## src/rtl/queue_write_module_pkg.sv

```systemverilog
// Shared defaults for KPN channel queues: token width, log2 depth and the reset token value.
package queue_write_module_pkg;

    localparam int BITS_NUMBER_DEF   = 16;
    localparam int FIFO_ELEMENTS_DEF = 5;

    localparam logic [BITS_NUMBER_DEF-1:0] TOKEN_ZERO = '0;

    function automatic int depth_of(input int fifo_elements);
        return 1 << fifo_elements;
    endfunction

endpackage

```

## src/rtl/queue_write_module_ptr_ctrl.sv

```systemverilog
// Pointer, level and flag bookkeeping for the channel FIFO; enables are combinational, state updates next edge.
// A write is accepted when full only if a read frees a slot in the same cycle; reads never bypass writes.
module queue_ptr_ctrl
    import queue_write_module_pkg::*;
#(
    parameter int FIFO_ELEMENTS = FIFO_ELEMENTS_DEF
) (
    input  logic                     clk,
    input  logic                     reset,
    input  logic                     wr,
    input  logic                     rd,
    output logic                     wr_en,
    output logic                     rd_en,
    output logic [FIFO_ELEMENTS-1:0] w_ptr,
    output logic [FIFO_ELEMENTS-1:0] r_ptr,
    output logic [FIFO_ELEMENTS:0]   level,
    output logic                     full,
    output logic                     empty
);

    localparam logic [FIFO_ELEMENTS:0]   LVL_ONE = (FIFO_ELEMENTS+1)'(1);
    localparam logic [FIFO_ELEMENTS:0]   LVL_MAX = (FIFO_ELEMENTS+1)'(depth_of(FIFO_ELEMENTS));
    localparam logic [FIFO_ELEMENTS-1:0] PTR_ONE = FIFO_ELEMENTS'(1);

    logic [FIFO_ELEMENTS:0] level_nxt;

    // Reads are gated by the registered empty flag, so a same-cycle write is never visible.
    assign rd_en = rd && !empty;
    assign wr_en = wr && (!full || rd);

    always_comb begin
        level_nxt = level;
        if (wr_en && !rd_en) begin
            level_nxt = level + LVL_ONE;
        end else if (rd_en && !wr_en) begin
            level_nxt = level - LVL_ONE;
        end
    end

    always_ff @(posedge clk) begin
        if (reset) begin
            w_ptr <= '0;
            r_ptr <= '0;
            level <= '0;
            full  <= 1'b0;
            empty <= 1'b1;
        end else begin
            if (wr_en) begin
                w_ptr <= w_ptr + PTR_ONE;
            end
            if (rd_en) begin
                r_ptr <= r_ptr + PTR_ONE;
            end
            level <= level_nxt;
            full  <= (level_nxt == LVL_MAX);
            empty <= (level_nxt == '0);
        end
    end

endmodule

```

## src/rtl/queue_write_module.sv

```systemverilog
// Write end of a KPN channel: buffers producer tokens, registered read data one cycle after rd.
// Producers block on full; a write rejected while full (no read) is dropped and latches overflow.
module queue_write_module
    import queue_write_module_pkg::*;
#(
    parameter int BITS_NUMBER   = BITS_NUMBER_DEF,
    parameter int FIFO_ELEMENTS = FIFO_ELEMENTS_DEF
) (
    input  logic                     clk,
    input  logic                     reset,
    input  logic                     wr,
    input  logic [BITS_NUMBER-1:0]   input_1,
    input  logic                     rd,
    output logic [BITS_NUMBER-1:0]   output_1,
    output logic                     valid,
    output logic                     full,
    output logic                     empty,
    output logic [FIFO_ELEMENTS:0]   level,
    output logic                     overflow
);

    localparam int DEPTH = depth_of(FIFO_ELEMENTS);

    logic [BITS_NUMBER-1:0]   array_reg [0:DEPTH-1];
    logic                     wr_en;
    logic                     rd_en;
    logic [FIFO_ELEMENTS-1:0] w_ptr;
    logic [FIFO_ELEMENTS-1:0] r_ptr;

    queue_ptr_ctrl #(
        .FIFO_ELEMENTS (FIFO_ELEMENTS)
    ) u_ptr_ctrl (
        .clk   (clk),
        .reset (reset),
        .wr    (wr),
        .rd    (rd),
        .wr_en (wr_en),
        .rd_en (rd_en),
        .w_ptr (w_ptr),
        .r_ptr (r_ptr),
        .level (level),
        .full  (full),
        .empty (empty)
    );

    // Storage is deliberately not reset; reset still blocks the write through the enable.
    always_ff @(posedge clk) begin
        if (wr_en && !reset) begin
            array_reg[w_ptr] <= input_1;
        end
    end

    always_ff @(posedge clk) begin
        if (reset) begin
            output_1 <= BITS_NUMBER'(TOKEN_ZERO);
            valid    <= 1'b0;
            overflow <= 1'b0;
        end else begin
            valid <= rd_en;
            if (rd_en) begin
                output_1 <= array_reg[r_ptr];
            end
            if (wr && full && !rd) begin
                overflow <= 1'b1;
            end
        end
    end

endmodule

```

## config.mk

```make
export PLATFORM = ihp-sg13g2
export DESIGN_NAME = queue_write_module
export DESIGN_NICKNAME = d
export VERILOG_FILES = /design/src/rtl/queue_write_module_pkg.sv /design/src/rtl/queue_write_module_ptr_ctrl.sv /design/src/rtl/queue_write_module.sv
export SDC_FILE = /design/constraint.sdc
export NUM_CORES = 1
export LEC_CHECK = 0
export ABC_CLOCK_PERIOD_IN_PS = 2750
export BUFFER_PORTS_ARGS = -buffer_cell sg13g2_buf_2
export CORE_UTILIZATION = 30
export CTS_BUF_LIST = sg13g2_buf_4 sg13g2_buf_8
export DETAILED_ROUTE_END_ITERATION = 7
export PLACE_DENSITY = 0.45
export SKIP_LAST_GASP = 1
export SLEW_MARGIN = 20
export SYNTH_ARGS = -nofsm -noshare
export SYNTH_HDL_FRONTEND = slang
export SYNTH_SLANG_ARGS = --single-unit
export TNS_END_PERCENT = 10
```

## constraint.sdc

```tcl
create_clock -name clk -period 2.75 [get_ports clk]
set_input_delay 0.1375 -clock clk [delete_from_list [all_inputs] [get_ports clk]]
set_output_delay 0.1375 -clock clk [all_outputs]
set_load 0.01 [all_outputs]
```

## ihp-sg13g2_excerpts/config.mk

```make
# Excerpt of ihp-sg13g2/config.mk
# The design's config.mk overrides what is set with ?=.
export DONT_USE_CELLS += \
sg13g2_lgcp_1 \
sg13g2_sighold \
sg13g2_slgcp_1 \
sg13g2_dfrbp_2
export IO_PLACER_V ?= Metal2
export IO_PLACER_H ?= Metal3
export CORE_MARGIN ?= 17.5
export PLACE_DENSITY ?= 0.65
export MIN_ROUTING_LAYER    ?= Metal2
export MAX_ROUTING_LAYER    ?= Metal5
```

## ihp-sg13g2_excerpts/tech.lef

```lef
# Excerpt of ihp-sg13g2/lef/sg13g2_tech.lef
LAYER Metal1
  TYPE ROUTING ;
  DIRECTION HORIZONTAL ;
  PITCH 0.42 ;
  WIDTH 0.16 ;
END Metal1
LAYER Metal2
  TYPE ROUTING ;
  DIRECTION VERTICAL ;
  PITCH 0.48 ;
  WIDTH 0.20 ;
END Metal2
LAYER Metal3
  TYPE ROUTING ;
  DIRECTION HORIZONTAL ;
  PITCH 0.42 ;
  WIDTH 0.20 ;
END Metal3
LAYER Metal4
  TYPE ROUTING ;
  DIRECTION VERTICAL ;
  PITCH 0.48 ;
  WIDTH 0.20 ;
END Metal4
LAYER Metal5
  TYPE ROUTING ;
  DIRECTION HORIZONTAL ;
  PITCH 0.42 ;
  WIDTH 0.20 ;
END Metal5
# Excerpt of ihp-sg13g2/lef/sg13g2_stdcell.lef
SITE CoreSite
  CLASS CORE ;
  SIZE 0.48 BY 3.78 ;
END CoreSite
```

## ihp-sg13g2_excerpts/setRC.tcl

```tcl
# Excerpt of ihp-sg13g2/setRC.tcl
# kohm/um and pF/um, for estimates until the routed wires are extracted.
set_layer_rc -layer Metal2 -resistance 2.53519E-03 -capacitance 1.69121E-04
set_layer_rc -layer Metal3 -resistance 1.54329E-03 -capacitance 1.82832E-04
set_layer_rc -layer Metal4 -resistance 6.31424E-04 -capacitance 1.66454E-04
set_layer_rc -layer Metal5 -resistance 6.84051E-04 -capacitance 8.57431E-05
set_wire_rc -signal -resistance 2.07259E-03 -capacitance 1.73072E-04
set_wire_rc -clock -resistance 2.48603E-03 -capacitance 1.44812E-04
```

## ihp-sg13g2_excerpts/cells.lib

```liberty
/* Excerpt of the cell library that the flow read, with its values unchanged. Cells: for some kinds
   of gate, the type with the most instances after synthesis of run 1. It also covers part of the
   worst setup path after layout of run 1. Delay tables are given for some arcs of that path. Where
   several tables fit an arc's edges, the slowest sets its delay; tables that set no delay on this
   path are left out. Further tables are examples, with their first few index points only.
   Everything else is left out. */
/* ihp-sg13g2/lib/sg13g2_stdcell_typ_1p20V_25C.lib */
library (sg13g2_stdcell_typ_1p20V_25C) {
  delay_model : table_lookup;
  capacitive_load_unit (1,pf);
  leakage_power_unit : "1pW";
  time_unit : "1ns";
  voltage_unit : "1V";
  nom_temperature : 25;
  nom_voltage : 1.2;
  operating_conditions (sg13g2_stdcell_typ_1p20V_25C) {
    process : 1;
    temperature : 25;
    voltage : 1.2;
  }
  power_lut_template (POWER_7x7ds1) {
    variable_1 : input_transition_time;
    variable_2 : total_output_net_capacitance;
  }
  lu_table_template (TIMING_DELAY_7x7ds1) {
    variable_1 : input_net_transition;
    variable_2 : total_output_net_capacitance;
  }
  power_lut_template (passive_POWER_7x1ds1) {
    variable_1 : input_transition_time;
  }
  cell (sg13g2_a21o_1) {
    area : 12.7008;
    pin (X) {
      direction : "output";
      function : "((A1*A2)+B1)";
      max_capacitance : 0.3;
      timing () {
        related_pin : "A2";
        timing_sense : positive_unate;
        timing_type : combinational;
        when : "!B1";
        cell_fall (TIMING_DELAY_7x7ds1) {
          index_1 ("0.0186, 0.0966, 0.174, 0.3294, 0.6408, 1.263, 2.5074");
          index_2 ("0.001, 0.0234, 0.039, 0.0648, 0.108, 0.18, 0.3");
          values ( \
            "0.100553, 0.165033, 0.201213, 0.259171, 0.355489, 0.515701, 0.782203", \
            "0.131804, 0.196942, 0.23306, 0.291116, 0.387456, 0.548023, 0.814058", \
            "0.153553, 0.220067, 0.256482, 0.31468, 0.411171, 0.57123, 0.837844", \
            "0.18601, 0.25557, 0.292401, 0.350942, 0.447564, 0.607951, 0.87445", \
            "0.229472, 0.306266, 0.343796, 0.40263, 0.499519, 0.660145, 0.926723", \
            "0.282862, 0.371853, 0.412092, 0.472445, 0.56862, 0.728643, 0.996356", \
            "0.351107, 0.459021, 0.503041, 0.567354, 0.664991, 0.826321, 1.09324" \
          );
        }
      }
    }
    pin (A1) {
      direction : "input";
      capacitance : 0.00271758;
    }
    pin (A2) {
      direction : "input";
      capacitance : 0.00280734;
    }
    pin (B1) {
      direction : "input";
      capacitance : 0.00263163;
    }
  }
  cell (sg13g2_buf_1) {
    area : 7.2576;
    cell_leakage_power : 110.317;
    pin (X) {
      direction : "output";
      function : "A";
      max_capacitance : 0.3;
      timing () {
        related_pin : "A";
        timing_sense : positive_unate;
        timing_type : combinational;
        cell_rise (TIMING_DELAY_7x7ds1) {
          index_1 ("0.0186, 0.0966, 0.174, 0.3294, 0.6408, 1.263, 2.5074");
          index_2 ("0.001, 0.0234, 0.039, 0.0648, 0.108, 0.18, 0.3");
          values ( \
            "0.0497009, 0.115315, 0.158891, 0.230819, 0.350969, 0.551218, 0.884669", \
            "0.0829743, 0.149228, 0.192875, 0.26469, 0.385024, 0.585176, 0.91895", \
            "0.103788, 0.170779, 0.214343, 0.286279, 0.406452, 0.606907, 0.940268", \
            "0.132908, 0.202704, 0.246186, 0.317797, 0.437829, 0.63809, 0.971759", \
            "0.172056, 0.249008, 0.292117, 0.363637, 0.483223, 0.683356, 1.01661", \
            "0.224761, 0.315172, 0.358203, 0.429152, 0.5489, 0.747993, 1.08054", \
            "0.295565, 0.406667, 0.45348, 0.525325, 0.64542, 0.845755, 1.1786" \
          );
        }
      }
    }
    pin (A) {
      direction : "input";
      capacitance : 0.00226339;
    }
  }
  cell (sg13g2_dfrbpq_1) {
    area : 48.9888;
    cell_leakage_power : 510.516;
    pin (Q) {
      direction : "output";
      function : "IQ";
      max_capacitance : 0.3;
      timing () {
        related_pin : "CLK";
        timing_sense : non_unate;
        timing_type : rising_edge;
        cell_rise (TIMING_DELAY_7x7ds1) {
          index_1 ("0.0186, 0.0966, 0.174, 0.3294, 0.6408, 1.263, 2.5074");
          index_2 ("0.001, 0.0234, 0.039, 0.0648, 0.108, 0.18, 0.3");
          values ( \
            "0.156312, 0.221556, 0.264872, 0.336742, 0.456284, 0.655461, 0.98727", \
            "0.193883, 0.259702, 0.303134, 0.374646, 0.494267, 0.693571, 1.02603", \
            "0.219552, 0.28525, 0.328671, 0.400172, 0.519756, 0.718981, 1.05283", \
            "0.258003, 0.323679, 0.367198, 0.438686, 0.558207, 0.75734, 1.0894", \
            "0.313349, 0.378983, 0.422406, 0.494019, 0.613563, 0.812697, 1.14462", \
            "0.389671, 0.455303, 0.498808, 0.570266, 0.689911, 0.889149, 1.22102", \
            "0.492522, 0.55849, 0.601935, 0.673454, 0.793027, 0.992345, 1.32417" \
          );
        }
      }
    }
    pin (CLK) {
      direction : "input";
      capacitance : 0.00276968;
      internal_power () {
        rise_power (passive_POWER_7x1ds1) {
          index_1 ("0.0186, 0.0966, 0.174");
          values ( \
            "0.0110468, 0.0106605, 0.0106869" \
          );
        }
      }
    }
    pin (D) {
      direction : "input";
      capacitance : 0.00141962;
    }
    pin (RESET_B) {
      direction : "input";
      capacitance : 0.00508666;
    }
    ff (IQ,IQN) {
      clear : "RESET_B'";
      clocked_on : "CLK";
      next_state : "D";
    }
  }
  cell (sg13g2_mux2_1) {
    area : 18.144;
    cell_leakage_power : 246.339;
    pin (X) {
      direction : "output";
      function : "(!S*A0)+(S*A1)";
      max_capacitance : 0.3;
      internal_power () {
        related_pin : "S";
        rise_power (POWER_7x7ds1) {
          index_1 ("0.0186, 0.0966");
          index_2 ("0.001, 0.0234, 0.039");
          values ( \
            "0.00907677, 0.00945737, 0.00948487", \
            "0.00898543, 0.00934673, 0.00940513" \
          );
        }
      }
    }
    pin (A0) {
      direction : "input";
      capacitance : 0.00278055;
    }
    pin (A1) {
      direction : "input";
      capacitance : 0.00288461;
    }
    pin (S) {
      direction : "input";
      capacitance : 0.00505031;
    }
  }
}
```

# Use of the excerpt's cells after synthesis of run 1
[synth_cells_by_type] cell_type="mux2_1" count=564 area_um2=10233.2
[synth_cells_by_type] cell_type="dfrbpq_1" count=548 area_um2=26845.9
[synth_cells_by_type] cell_type="buf_1" count=99 area_um2=718.5
[synth_cells_by_type] cell_type="a21o_1" count=20 area_um2=254.0
[synth_cells_by_type] cell_type="types not in the excerpt (33)" count=606 area_um2=9098.8
[synth_cells_by_type] cell_type="total" count=1837 area_um2=47150.4

# Slew, load and delay along the final worst setup path of run 1
# Loads are pin plus wire capacitance. Wire resistance can move a delay away from a plain table lookup.
[layout_path_start] path_kind="register to register" launch_clock_arrival_ns=0.3846
[layout_arcs] cell_type="dfrbpq_1" pins="CLK to Q" edges="rise to rise" wire_delay_in_ns=0.0000 in_slew_ns=0.0361 load_pF=0.0630 arc_delay_ns=0.3392
[layout_arcs] cell_type="buf_2" pins="A to X" edges="rise to rise" wire_delay_in_ns=0.0010 in_slew_ns=0.2591 load_pF=0.0472 arc_delay_ns=0.2120
[layout_arcs] cell_type="buf_1" pins="A to X" edges="rise to rise" wire_delay_in_ns=0.0012 in_slew_ns=0.1050 load_pF=0.0566 arc_delay_ns=0.2427
[layout_arcs] cell_type="buf_1" pins="A to X" edges="rise to rise" wire_delay_in_ns=0.0027 in_slew_ns=0.2348 load_pF=0.0457 arc_delay_ns=0.2449
[layout_arcs] cell_type="nand2b_1" pins="B to Y" edges="rise to fall" wire_delay_in_ns=0.0006 in_slew_ns=0.1914 load_pF=0.0038 arc_delay_ns=0.0933
[layout_arcs] cell_type="o21ai_1" pins="B1 to Y" edges="fall to rise" wire_delay_in_ns=0.0000 in_slew_ns=0.0547 load_pF=0.0124 arc_delay_ns=0.0812
[layout_arcs] cell_type="a22oi_1" pins="B1 to Y" edges="rise to fall" wire_delay_in_ns=0.0002 in_slew_ns=0.1577 load_pF=0.0111 arc_delay_ns=0.1303
[layout_arcs] cell_type="a21o_1" pins="A2 to X" edges="fall to fall" wire_delay_in_ns=0.0002 in_slew_ns=0.1115 load_pF=0.0064 arc_delay_ns=0.1519
[layout_arcs] cell_type="o21ai_1" pins="A1 to Y" edges="fall to rise" wire_delay_in_ns=0.0001 in_slew_ns=0.0398 load_pF=0.0215 arc_delay_ns=0.2189
[layout_arcs] cell_type="a21oi_1" pins="A2 to Y" edges="rise to fall" wire_delay_in_ns=0.0007 in_slew_ns=0.2402 load_pF=0.0028 arc_delay_ns=0.1132
[layout_capture] arrival_time_ns=2.2189 required_time_ns=3.0007 slack_ns=0.7818

==> results of run 1 <==
what timing repair did:
action / 4_1_cts / 5_1_grt
hold endpoints to repair: 59 / 2
gates resized for setup: 0 / 0
hold buffers: 16 / 1
per-layer routing:
metal	track usage (%)	up-vias	wire length, µm
Metal5	0	-	0
Metal4	0.00448	0	1200
Metal3	12.7	126	49700
Metal2	16.0	7220	50800
Metal1	-	8059	-
final cells by class:
cell class                 count  area, µm²
tie                          548       3980
sequential                   548      26800
timing repair buffer         299       2550
inverter                      20        114
multi-input combinational   1054      17900
clock inverter                 1       10.9
clock buffer                  97       2290
fill                        9675     102000
worst min path at each step:
stage | startpoint | endpoint | slack [ns]
6_report | wr | overflow$_SDFFE_PP0P_ | 0.14
3_5_place_dp | overflow$_SDFFE_PP0P_ | overflow$_SDFFE_PP0P_ | 0.28
5_1_grt | wr | overflow$_SDFFE_PP0P_ | 0.07
4_1_cts | input_1[6] | array_reg[15][6]$_DFFE_PP_ | 0.01
3_3_place_gp | overflow$_SDFFE_PP0P_ | overflow$_SDFFE_PP0P_ | 0.29
2_1_floorplan | overflow$_SDFFE_PP0P_ | overflow$_SDFFE_PP0P_ | 0.29
cell usage after synthesis, types with 11 or more instances:
cell type | n | area (µm²)
inv_1 | 19 | 103
nand3_1 | 28 | 254
nor3_1 | 17 | 154
a221oi_1 | 23 | 334
buf_8 | 21 | 495
buf_4 | 34 | 494
nor2_1 | 76 | 552
o21ai_1 | 71 | 644
dfrbpq_1 | 548 | 26800
mux4_1 | 102 | 3890
nand2_1 | 24 | 174
a22oi_1 | 11 | 119
mux2_1 | 564 | 10200
buf_2 | 58 | 526
a21oi_1 | 17 | 154
buf_1 | 99 | 719
a21o_1 | 20 | 254
xnor2_1 | 11 | 160
nand2b_1 | 44 | 399
logic make-up after synthesis:
| logic type | Yosys count | share of synthesized area [%] |
|---|---|---|
| buffers and inverters | 234 | 5.17 |
| other | 1 | 0.0154 |
| AO/OA/AOI/OAI | 142 | 3.19 |
| multiplexers | 666 | 29.9 |
| XOR/XNOR | 17 | 0.523 |
| flip-flops | 548 | 56.9 |
| AND/OR/NAND/NOR | 229 | 4.21 |
tightest hold or removal path: cells and delay by family:
| kind | cells | cell delay (ns) |
|---|---|---|
| AND/OR/NAND/NOR | 1 | 0.03 |
| buffers and inverters | 2 | 0.22 |
| AO/OA/AOI/OAI | 1 | 0.09 |
power by group:
group	switching, mW	total, mW	internal [mW]
sequential	0.184	11.6	11.4
combinational	0.730	1.63	0.901
clock	2.12	4.73	2.60
cells in the final DEF, fill, tap and decap left out, types with 28 or more instances in the layout:
| cell | count |
|---|---|
| buf_8 | 98 |
| buf_2 | 81 |
| mux2_1 | 564 |
| nor2_1 | 76 |
| o21ai_1 | 71 |
| nand2b_1 | 44 |
| dfrbpq_1 | 548 |
| mux4_1 | 102 |
| tiehi | 548 |
| nand3_1 | 28 |
| buf_1 | 192 |
==> impl_metrics.env, run 1 <==
export IMPL_drtIter0Drc=622
export IMPL_hpwl_um=75800
export IMPL_initial_utilization_pct=30.3
export IMPL_endpoint="output_1[6]$_SDFFE_PP0P_"
export IMPL_synth_cell_types=37
export IMPL_worstSkewPairLatency_ns=0.38
export IMPL_cp_start_kind="flop"
export IMPL_core_area_um2=156000
export IMPL_grt_pass1_vias=16999
export IMPL_worst_slew_pin_slew_ns=0.667
export IMPL_maxCapViolCount=0
export IMPL_avgSynthCellArea_um2=25.7
export IMPL_pre_cts_ws_ns=0.683
export IMPL_routabilityCongestion=0.453
export IMPL_crit_buf_inv=3
export IMPL_path_depth=9
export IMPL_die_area_um2=186000
export IMPL_power_mw=17.9
export IMPL_drv_fanout=1
export IMPL_crit_chain="buf_2 -> buf_1 -> buf_1 -> nand2b_1 -> o21ai_1 -> a22oi_1 -> a21o_1 -> o21ai_1 -> a21oi_1"
export IMPL_leakage_nw=6650
export IMPL_antennaDiodeCount=0
export IMPL_io_buffers=45
export IMPL_worstPathRequired_ns=3.00
export IMPL_criticalPathCategory="flop to flop"
export IMPL_p_per_area_nw_per_um2=334
export IMPL_place_area_um2=51100
export IMPL_ys_ff_latch=548
export IMPL_violations="max-fanout violations"
export IMPL_drt_total_wl_um=102000
export IMPL_slew_viol_final=0
export IMPL_clock_skew_ns=0.0104
export IMPL_ys_seq_area_share_pct=56.9
export IMPL_tritoncts="built"
export IMPL_dp_cells=2452
export IMPL_max_freq_mhz=508
export IMPL_r2r_worst_path_cells=9
export IMPL_ir_drop_uv=4020
export IMPL_cp_top_family="buffers and inverters"
export IMPL_hold_path_class="input port to flop"
export IMPL_holdPathStages=4
export IMPL_htreeDepth=4
export IMPL_clockBufferDepth=3
export IMPL_setup_viol=0
export IMPL_clock_sinks=548
export IMPL_nWellTaps=0
export IMPL_antenna_found_initial=0
export IMPL_fin_util_pct=34.5
export IMPL_drc=0
export IMPL_cts_buffers=86
export IMPL_timing_final_crit_share_pct=71.6
export IMPL_num_io_pins=46
export IMPL_fin_crit_ns=1.97
export IMPL_grt_max_degree=17
export IMPL_r2r_slack_ns=0.78
export IMPL_postCtsSetupRepairBufs=0
export IMPL_ys_flop_type="dfrbpq_1"
export IMPL_drt_vias_per_instance=6.00
export IMPL_cp_end_kind="flop"
export IMPL_syn_inst=1837
export IMPL_cts_root_buf="buf_8"
export IMPL_firstDrtPassIters=4
export IMPL_grt_overflow_total=0
export IMPL_setup_ws_ns=0.782
export IMPL_r2r_end="output_1[6]$_SDFFE_PP0P_"
export IMPL_startpoint="u_ptr_ctrl.r_ptr[0]$_SDFFE_PP0P_"
export IMPL_fin_nets=2577
export IMPL_vias=15405
export IMPL_rsz0062_at_grt="no"
export IMPL_design_area_um2=53600
export IMPL_max_stage_delay_ns=0.34
export IMPL_largest_reg_flops=512
export IMPL_syn_cell_area_um2=47200
export IMPL_chipWidth_um=431
export IMPL_drive_gt1_share_pct=7.64
export IMPL_critPathSlowestCell="dfrbpq_1"
export IMPL_grt_total_usage_pct=7.10
export IMPL_crit_fanout=8
export IMPL_instances_no_fill=2567
export IMPL_report_final_hold_viol_count=0
export IMPL_path_clk_slew_ns=0.04
export IMPL_outcome="complete, but fails checks"
export IMPL_arrival_ns=2.22
export IMPL_relSlewSlack_pct=73.4
export IMPL_reg2reg_from="u_ptr_ctrl.r_ptr[0]$_SDFFE_PP0P_"
export IMPL_area_growth_synth_to_final_pct=13.8
export IMPL_die_h_um=431
export IMPL_num_rows=104
export IMPL_holdWs_ns=0.137
export IMPL_grt_pass1_wl_um=145000
export IMPL_wl_per_cell_um=39.6
export IMPL_finalSetupTns_ns=0
export IMPL_antenna_left=0
export IMPL_ys_warnings_count=1
Note: power is estimated with default switching activity, not from simulation.
==> run 2, diff against run 1 <==
--- a/config.mk
+++ b/config.mk
@@ -5,12 +5,12 @@
 export SDC_FILE = /design/constraint.sdc
 export NUM_CORES = 1
 export LEC_CHECK = 0
-export ABC_CLOCK_PERIOD_IN_PS = 2750
+export ABC_CLOCK_PERIOD_IN_PS = 1750
 export BUFFER_PORTS_ARGS = -buffer_cell sg13g2_buf_2
 export CORE_UTILIZATION = 30
 export CTS_BUF_LIST = sg13g2_buf_4 sg13g2_buf_8
 export DETAILED_ROUTE_END_ITERATION = 7
-export PLACE_DENSITY = 0.45
+export PLACE_DENSITY = 0.47
 export SKIP_LAST_GASP = 1
 export SLEW_MARGIN = 20
 export SYNTH_ARGS = -nofsm -noshare
==> constraint.sdc (replaced) <==
create_clock -name clk -period 1.75 [get_ports clk]
set_input_delay 0.0875 -clock clk [delete_from_list [all_inputs] [get_ports clk]]
set_output_delay 0.0875 -clock clk [all_outputs]
set_load 0.01 [all_outputs]
==> run 2 against run 1 <==
  * Register-to-register slack got worse by 0.68 ns
  * Sequential share of layout area fell by 1.0 points
  * Setup slack got worse by 0.68 ns
  * Cell count rose by 2.0%
  * Sequential cell count did not move
  * Largest power group unchanged
  * Critical path depth rose by 1
  * Clock-buffer cell count rose by 1
  * The run still ends with max-fanout violations unresolved
==> impl_metrics.env, run 2 (same netlist as run 1, synthesis figures left out) <==
export IMPL_clock_sinks=548
export IMPL_tritoncts="built"
export IMPL_report_final_hold_viol_count=0
export IMPL_grt_pass1_vias=17390
export IMPL_outcome="complete, but fails checks"
export IMPL_hold_path_class="input port to flop"
export IMPL_die_h_um=431
export IMPL_firstDrtPassIters=4
export IMPL_final_cell_mix="mux2_1, dfrbpq_1, tiehi"
export IMPL_htreeDepth=4
export IMPL_grt_pass1_wl_um=147000
export IMPL_max_freq_mhz=605
export IMPL_cp_end_kind="flop"
export IMPL_die_area_um2=186000
export IMPL_clock_skew_ns=0.0168
export IMPL_relSlewSlack_pct=83.5
export IMPL_clockBufferDepth=3
export IMPL_core_area_um2=156000
export IMPL_initial_utilization_pct=30.3
export IMPL_fillers=9568
export IMPL_largest_reg_flops=512
export IMPL_maxCapViolCount=0
export IMPL_drt_vias_per_instance=5.96
export IMPL_chipWidth_um=431
export IMPL_drt_total_wl_um=102000
export IMPL_slew_viol_final=0
export IMPL_grt_total_usage_pct=7.17
export IMPL_worst_slew_pin_slew_ns=0.414
export IMPL_worstPathRequired_ns=2.01
export IMPL_routabilityCongestion=0.442
export IMPL_drive_gt1_share_pct=9.97
export IMPL_cts_root_buf="buf_8"
export IMPL_grt_max_degree=17
export IMPL_cp_start_kind="flop"
export IMPL_drc=0
export IMPL_drv_fanout=2
export IMPL_finalSetupTns_ns=0
export IMPL_violations="max-fanout violations"
export IMPL_io_buffers=45
export IMPL_timing_final_crit_share_pct=94.5
export IMPL_vias=15604
export IMPL_setup_viol=0
export IMPL_p_per_area_nw_per_um2=516
export IMPL_antenna_left=0
export IMPL_area_growth_synth_to_final_pct=16.2
export IMPL_wl_per_cell_um=39.0
export IMPL_grt_overflow_total=0
export IMPL_final_common_cell="mux2_1"
export IMPL_num_io_pins=46
export IMPL_fin_nets=2627
export IMPL_num_rows=104
export IMPL_crit_fanout=8
export IMPL_cts_buffers=86
export IMPL_nWellTaps=0
export IMPL_arrival_ns=1.91
export IMPL_worstSkewPairLatency_ns=0.39
export IMPL_fin_crit_ns=1.65
export IMPL_drtIter0Drc=655
export IMPL_fin_util_pct=35.2
export IMPL_rsz0062_at_grt="yes"
export IMPL_leakage_nw=6620
export IMPL_hpwl_um=76000
export IMPL_path_clk_slew_ns=0.04
export IMPL_criticalPathCategory="flop to flop"
export IMPL_antenna_found_initial=0
export IMPL_ir_drop_uv=8760
run 2: repair_timing:
| action | CTS | global route |
|---|---|---|
| setup endpoints to repair | 2 | 2 |
| hold buffers | 17 | 0 |
| endpoints found under the hold margin | 58 | 0 |
| gates resized for setup | 1 | 1 |
| setup buffers | 0 | 0 |
run 2: per-layer routing:
layer	track usage (%)	vias up	routed length, µm
Metal2	16.4	7337	52400
Metal5	0	-	0
Metal4	0.0112	0	770
Metal3	12.5	116	48800
Metal1	-	8151	-
run 2: stage by stage:
step	total power [mW]	worst slack [ns]	instances	hold WS [ns]	area [µm²]
after global placement	21.0	-0.0466	2502	0.291	52200
final	28.3	0.0969	2619	0.0553	54800
after detailed placement	21.0	-0.00172	2502	0.288	52200
after floorplan	20.2	0.429	2384	0.255	51100
after CTS	28.5	0.0813	2618	0.0142	54800
after global routing	29.2	-0.0118	2618	0.0346	54800
run 2: area by class of cell:
type                            count  area [µm²]  area share (%)
Antenna cell                        1        5.44         0.00994
Inverter                           20         114           0.209
Tie cell                          548        3980            7.26
Clock buffer                       98        2310            4.22
Clock inverter                      1        5.44         0.00994
Timing Repair Buffer              349        3660            6.69
Sequential cell                   548       26800            49.0
Multi-Input combinational cell   1054       17900            32.6
run 2: worst paths after layout:
check        depth (start not counted)  slack [ns]                          endpoint                              from
max                                 10         0.1          output_1[2]$_SDFFE_PP0P_  u_ptr_ctrl.r_ptr[0]$_SDFFE_PP0P_
min                                  3        0.06  u_ptr_ctrl.w_ptr[1]$_SDFFE_PP0P_                             reset
max reg2reg                         10         0.1          output_1[2]$_SDFFE_PP0P_  u_ptr_ctrl.r_ptr[0]$_SDFFE_PP0P_
min reg2reg                          2        0.29             overflow$_SDFFE_PP0P_             overflow$_SDFFE_PP0P_
run 2: worst max-delay path, stage by stage (launching register included):
cell      delay [ns]
dfrbpq_1        0.22
buf_8           0.12
buf_4           0.15
buf_1           0.22
buf_1           0.14
o21ai_1         0.08
a22oi_1         0.19
a21o_1          0.17
o21ai_1         0.07
buf_2           0.08
a21oi_1         0.07
run 2: report_power, final:
part | internal [mW] | switching (mW) | total, mW
registers | 17.9 | 0.282 | 18.2
logic | 1.48 | 1.16 | 2.64
clock network | 4.12 | 3.35 | 7.47
total | 23.5 | 4.79 | 28.3
